<file path="config.mk">
export PLATFORM = asap7
export DESIGN_NAME = seg_display_scheduler
export DESIGN_NICKNAME = d
export VERILOG_FILES = /design/src/rtl/seg_display_scheduler_pkg.sv /design/src/rtl/seg_display_scheduler_counter.sv /design/src/rtl/seg_display_scheduler.sv
export SDC_FILE = /design/constraint.sdc
export NUM_CORES = 1
export LEC_CHECK = 0
export ABC_AREA = 1
export BUFFER_PORTS_ARGS = -buffer_cell BUFx2_ASAP7_75t_R
export CORE_UTILIZATION = 60
export CORNER = BC
export DETAILED_ROUTE_END_ITERATION = 10
export PLACE_DENSITY = 0.86
export RECOVER_POWER = 50
export SKIP_CTS_REPAIR_TIMING = 1
export SYNTH_ARGS = -nofsm -noshare
export SYNTH_HDL_FRONTEND = slang
export SYNTH_SLANG_ARGS = --single-unit
</file>
<file path="constraint.sdc">
# times in ps, capacitances in fF
create_clock -name clk -period 345 [get_ports clk]
set_clock_uncertainty 20 [all_clocks]
set_input_delay 34.5 -clock clk [delete_from_list [all_inputs] [get_ports clk]]
set_output_delay 34.5 -clock clk [all_outputs]
set_load 1 [all_outputs]
</file>
<file path="src/rtl/seg_display_scheduler_pkg.sv">
// Shared encodings and small combinational helpers for the seven-segment display scheduler.
package seg_display_scheduler_pkg;

    localparam int         N_REQ      = 3;
    localparam logic [1:0] OWNER_NONE = 2'd3;

    typedef enum logic [1:0] {
        ST_IDLE   = 2'd0,
        ST_GRANT  = 2'd1,
        ST_SWITCH = 2'd2
    } state_e;

    function automatic logic [1:0] rr_next(input logic [1:0] idx);
        return (idx >= 2'd2) ? 2'd0 : idx + 2'd1;
    endfunction

    // First set request searching upward from ptr, wrapping mod N_REQ.
    function automatic logic [1:0] rr_pick(input logic [N_REQ-1:0] req, input logic [1:0] ptr);
        logic [1:0] pick;
        logic [1:0] idx;
        pick = OWNER_NONE;
        idx  = ptr;
        for (int k = 0; k < N_REQ; k++) begin
            if (pick == OWNER_NONE && idx != OWNER_NONE && req[idx]) pick = idx;
            idx = rr_next(idx);
        end
        return pick;
    endfunction

    function automatic logic [N_REQ-1:0] owner_onehot(input logic [1:0] idx);
        case (idx)
            2'd0:    return 3'b001;
            2'd1:    return 3'b010;
            2'd2:    return 3'b100;
            default: return 3'b000;
        endcase
    endfunction

    function automatic logic [3:0] lz_mask(input logic [15:0] v);
        return {|v[15:12], |v[15:8], |v[15:4], 1'b1};
    endfunction

endpackage

</file>
<file path="src/rtl/seg_display_scheduler_counter.sv">
// Free-running modulo counter; trig_o is high for the one cycle the count sits at COUNTER_MAX.
module seg_display_scheduler_counter #(
    parameter int          COUNTER_WIDTH = 17,
    parameter int unsigned COUNTER_MAX   = 99999
) (
    input  logic clk,
    input  logic rst,
    output logic trig_o
);

    logic [COUNTER_WIDTH-1:0] count_q;
    logic [COUNTER_WIDTH-1:0] count_d;

    assign trig_o  = (count_q == COUNTER_WIDTH'(COUNTER_MAX));
    assign count_d = trig_o ? '0 : count_q + 1'b1;

    // NOTE: sequential state is updated with <= so every flop samples pre-edge values.
    always_ff @(posedge clk or posedge rst) begin
        if (rst) count_q <= '0;
        else     count_q <= count_d;
    end

endmodule

</file>
<file path="src/rtl/seg_display_scheduler.sv">
// Round-robin owner arbitration for a shared 4-digit display, with minimum dwell,
// registered one-hot grant, live data tracking and leading-zero blanking.
module seg_display_scheduler
    import seg_display_scheduler_pkg::*;
#(
    parameter int unsigned TICK_MAX   = 99999,
    parameter int unsigned DWELL_MS   = 500,
    parameter logic [15:0] IDLE_VALUE = 16'h0000,
    parameter bit          BLANK_LZ   = 1'b1
) (
    input  logic             clk,
    input  logic             rst,
    input  logic [N_REQ-1:0] req_i,
    input  logic [15:0]      data0_i,
    input  logic [15:0]      data1_i,
    input  logic [15:0]      data2_i,
    output logic [N_REQ-1:0] gnt_o,
    output logic [1:0]       owner_o,
    output logic [3:0]       num0_o,
    output logic [3:0]       num1_o,
    output logic [3:0]       num2_o,
    output logic [3:0]       num3_o,
    output logic [3:0]       digit_en_o,
    output logic             busy_o
);

    localparam int               DWELL_W   = (DWELL_MS > 0) ? $clog2(DWELL_MS + 1) : 1;
    localparam logic [DWELL_W-1:0] DWELL_MAX = DWELL_W'(DWELL_MS);

    state_e             state_q, state_d;
    logic [1:0]         owner_q, owner_d;
    logic [1:0]         ptr_q, ptr_d;
    logic [N_REQ-1:0]   gnt_q, gnt_d;
    logic [DWELL_W-1:0] dwell_q, dwell_d;
    logic [15:0]        num_q, num_d;
    logic [3:0]         en_q, en_d;

    logic        ms_tick;
    logic [1:0]  winner;
    logic [15:0] owner_data;
    logic        owner_holds;
    logic        others_waiting;

    seg_display_scheduler_counter #(
        .COUNTER_WIDTH (17),
        .COUNTER_MAX   (TICK_MAX)
    ) u_ms_tick (
        .clk    (clk),
        .rst    (rst),
        .trig_o (ms_tick)
    );

    assign winner         = rr_pick(req_i, ptr_q);
    assign owner_holds    = |(req_i & gnt_q);
    assign others_waiting = |(req_i & ~gnt_q);

    always_comb begin
        case (owner_q)
            2'd0:    owner_data = data0_i;
            2'd1:    owner_data = data1_i;
            2'd2:    owner_data = data2_i;
            default: owner_data = IDLE_VALUE;
        endcase
    end

    always_comb begin
        // NOTE: every output of this block gets a default first, so no path can infer a latch.
        state_d = state_q;
        owner_d = owner_q;
        ptr_d   = ptr_q;
        gnt_d   = gnt_q;
        dwell_d = dwell_q;
        num_d   = num_q;
        en_d    = en_q;

        case (state_q)
            ST_IDLE, ST_SWITCH: begin
                if (state_q == ST_IDLE) begin
                    num_d = IDLE_VALUE;
                    en_d  = 4'b1111;
                end
                if (|req_i) begin
                    state_d = ST_GRANT;
                    owner_d = winner;
                    gnt_d   = owner_onehot(winner);
                    dwell_d = '0;
                end else begin
                    state_d = ST_IDLE;
                end
            end

            ST_GRANT: begin
                num_d = owner_data;
                en_d  = BLANK_LZ ? lz_mask(owner_data) : 4'b1111;
                if (ms_tick && dwell_q != DWELL_MAX) dwell_d = dwell_q + 1'b1;
                // Release on owner drop, or when dwell is used up and someone else is queued.
                if (!owner_holds || (dwell_q == DWELL_MAX && others_waiting)) begin
                    state_d = ST_SWITCH;
                    owner_d = OWNER_NONE;
                    gnt_d   = '0;
                    ptr_d   = rr_next(owner_q);
                end
            end

            default: begin
                state_d = ST_IDLE;
                owner_d = OWNER_NONE;
                gnt_d   = '0;
            end
        endcase
    end

    always_ff @(posedge clk or posedge rst) begin
        if (rst) begin
            state_q <= ST_IDLE;
            owner_q <= OWNER_NONE;
            ptr_q   <= 2'd0;
            gnt_q   <= '0;
            dwell_q <= '0;
            num_q   <= IDLE_VALUE;
            en_q    <= 4'b1111;
        end else begin
            state_q <= state_d;
            owner_q <= owner_d;
            ptr_q   <= ptr_d;
            gnt_q   <= gnt_d;
            dwell_q <= dwell_d;
            num_q   <= num_d;
            en_q    <= en_d;
        end
    end

    assign gnt_o      = gnt_q;
    assign owner_o    = owner_q;
    assign busy_o     = |gnt_q;
    assign num0_o     = num_q[3:0];
    assign num1_o     = num_q[7:4];
    assign num2_o     = num_q[11:8];
    assign num3_o     = num_q[15:12];
    assign digit_en_o = en_q;

endmodule

</file>
==> results.tsv <==
metric	value	unit
Max VDD drop	5120	uV
crit path time final	284	ps
I/O pin cnt	79	
Seq cells post-synth	54	
Initial Util	61.3	%
worst slack at placement	74.4	ps
reg2reg start	state_q[1]$_DFFE_PP0P_	
Worst Reg-to-Reg Cells	7	
n_diodes	0	
CP Max Fanout	12	
fin cells	604	
worst hold endpoint	state_q[0]$_DFFE_PP0P_	
grt ovf	0	
Hold Path Origin	req_i[1]	
Routed Antenna Nets	0	
CP endpoint kind	flop	
Power Dens Cells	16600	nW/um2
actual slew at the worst max-slew pin	121	ps
fin nets	588	
Total GRT Usage	9.81	%
Detail Placement HPWL	786	um
first-pass GRT wire length	1620	um
Top FF cell, synth	DFFASRHQNx1	
Placed Cells	563	
unrepaired setup endpoints after global routing	false	
Max Cap Viol	0	
vias in the first global route	3593	
FFs w/ async S/R, synth	100	%
Worst-Skew Late Latency	44	ps
CTS tree	done	
final hold viol count	0	
P_int	0.559	mW
critical path class	flop to flop	
Critical Path Source Type	flop	
Post-Route WL	1050	um
Hold Crit Class	primary input to flop	
yosys warns	1	
clock root buffer	BUFx2	
Finish-stage setup viols	0	
DR vias/cell	6.45	
remaining routing DRC violations	0	
Comb pwr share	56.9	%
largest net degree at the start of global routing	35	
H-tree depth	2	
fraction of layout cells with a size suffix above 1	32.6	%
syn_area_per_cell	0.138	um2
Tot Pwr	1.05	mW
Final WS setup	61.4	ps
commonest non-fill, non-tap cells in the layout	BUFx2 (117), INVx1 (55), TIEHIx1 (55)	
commonest non-fill, non-tap cell in the layout	BUFx2	
WP data required	356	ps
Final Cycle Share	82.2	%
Final Hold Slack	2.18	ps
hold path depth	4	
Layout area overhead	22.3	%
outcome	complete, no violations	
Worst EP arrival	295	ps
Sinks on Clock Net	54	
die area	128	um2
f_max	3530	MHz
num rows	34	
Slew Viols, Final	0	
CTS buffer count	5	
number of port buffers	77	
post-synthesis cell count	377	
sw frac	47.0	%
Synth area leader	DFFASRHQNx1	
Vias	3895	
Longest Clk Path Bufs	2	
Yosys cell types	37	
Placer Congestion	0.560	
Leak	31.0	nW
Post-DP Area	60.5	um2
Reg power frac	31.3	%
1st-iter DRT viols	87	
post-synth top area share	39.4	%
DRT Pass-1 Iters	4	
sequential area share after synthesis	39.4	%
Slew HR	62.1	%
Worst-path clk slew	34	ps
DIE WIDTH	11.3	um
design area	63.6	um2
setup TNS	0	ps
final core occ	75.0	%
top cells by area, synth	DFFASRHQNx1 (39%), NAND2x1 (8.1%), OAI21x1 (6.5%), INVx1 (4.6%), AO22x1 (4.0%)	
Die Y-Extent	11.3	um
RR Endpoint	owner_o[1]$_DFFE_PP1P_	
r2r setup slk	61	ps
Post-Syn Area	52.0	um2
clock share of power	11.8	%
switching power	0.496	mW
core area	84.8	um2
wire length per cell	1.73	um
==> area by class of cell <==
cell class	count	area, um2
clock buffers	7	0.714
clock inverters	1	0.102
fillers	424	21.2
inverters	65	3.12
multi-input cells	238	26.3
flip-flops and latches	54	20.5
well taps	68	1.98
tie cells	55	2.41
repair buffers	116	8.51
==> power by group through the flow <==
stage          clock network, mW  registers (mW)  logic [mW]
2_1_floorplan                  0           0.304       0.513
3_3_place_gp                   0           0.334       0.553
3_5_place_dp                   0           0.335       0.560
4_1_cts                    0.124           0.329       0.561
5_1_grt                    0.130           0.333       0.622
6_report                   0.124           0.330       0.600
==> layer usage <==
layer	vias up	routed length, um	track usage [%]	part of all wire [%]
M7	-	0	0	0
M6	0	0	0	0
M5	0	51	3.46	4.9
M4	62	110	3.15	11
M3	277	536	20.1	51
M2	2072	346	21.4	33
M1	1484	-	-	-
==> cell families (layout without fill, tap and decap cells) <==
family	Yosys count	count (layout)	share of synthesized area, %
AO/OA/AOI/OAI	94	94	21.4
XOR/XNOR	11	11	3.39
buffers and inverters	84	189	9.98
flip-flops	54	54	39.4
other	1	55	0.0841
AND/OR/NAND/NOR	133	133	25.8
==> synthesized netlist by cell type, drive strengths merged, types with 3 or more instances <==
master and n:
AO21 18, XOR2 9, NAND3 7, AND2 8, NAND2 53, INV 65
DFFASRHQN 54, AOI21 8, BUF 19, AO22 16, OR4 3, OA21 8
AND3 22, OR3 3, OAI22 7, AOI22 4, NOR2 29, OAI21 29
AND4 5
==> worst max-delay path, cell delays in order, from the launching register on <==
cell and delay, ps:
DFFASRHQNx1 44, BUFx3 24, INVx1 32, NOR2x1 40
INVx1 49, OAI21x1 27, NAND2x1 14, AND2x2 18
==> sequential cells by signal, indices dropped and copies added (netlist names) <==
| name | flops |
|---|---|
| num_q | 16 |
| state_q | 2 |
| dwell_q | 9 |
| gnt_o | 3 |
| u_ms_tick.count_q | 17 |
| digit_en_o | 3 |
| ptr_q | 2 |
| owner_o | 2 |
==> how the worst max path moves through the flow <==
stage,from,to,depth (start not counted)
floorplan,u_ms_tick.count_q[0]$_DFF_PP0_,u_ms_tick.count_q[14]$_DFF_PP0_,7
global placement,state_q[1]$_DFFE_PP0P_,owner_o[1]$_DFFE_PP1P_,7
detailed placement,state_q[1]$_DFFE_PP0P_,owner_o[1]$_DFFE_PP1P_,7
CTS,state_q[1]$_DFFE_PP0P_,owner_o[1]$_DFFE_PP1P_,7
global route,state_q[1]$_DFFE_PP0P_,owner_o[1]$_DFFE_PP1P_,7
finish,state_q[1]$_DFFE_PP0P_,owner_o[1]$_DFFE_PP1P_,7
Note: power is estimated with default switching activity, not from simulation.
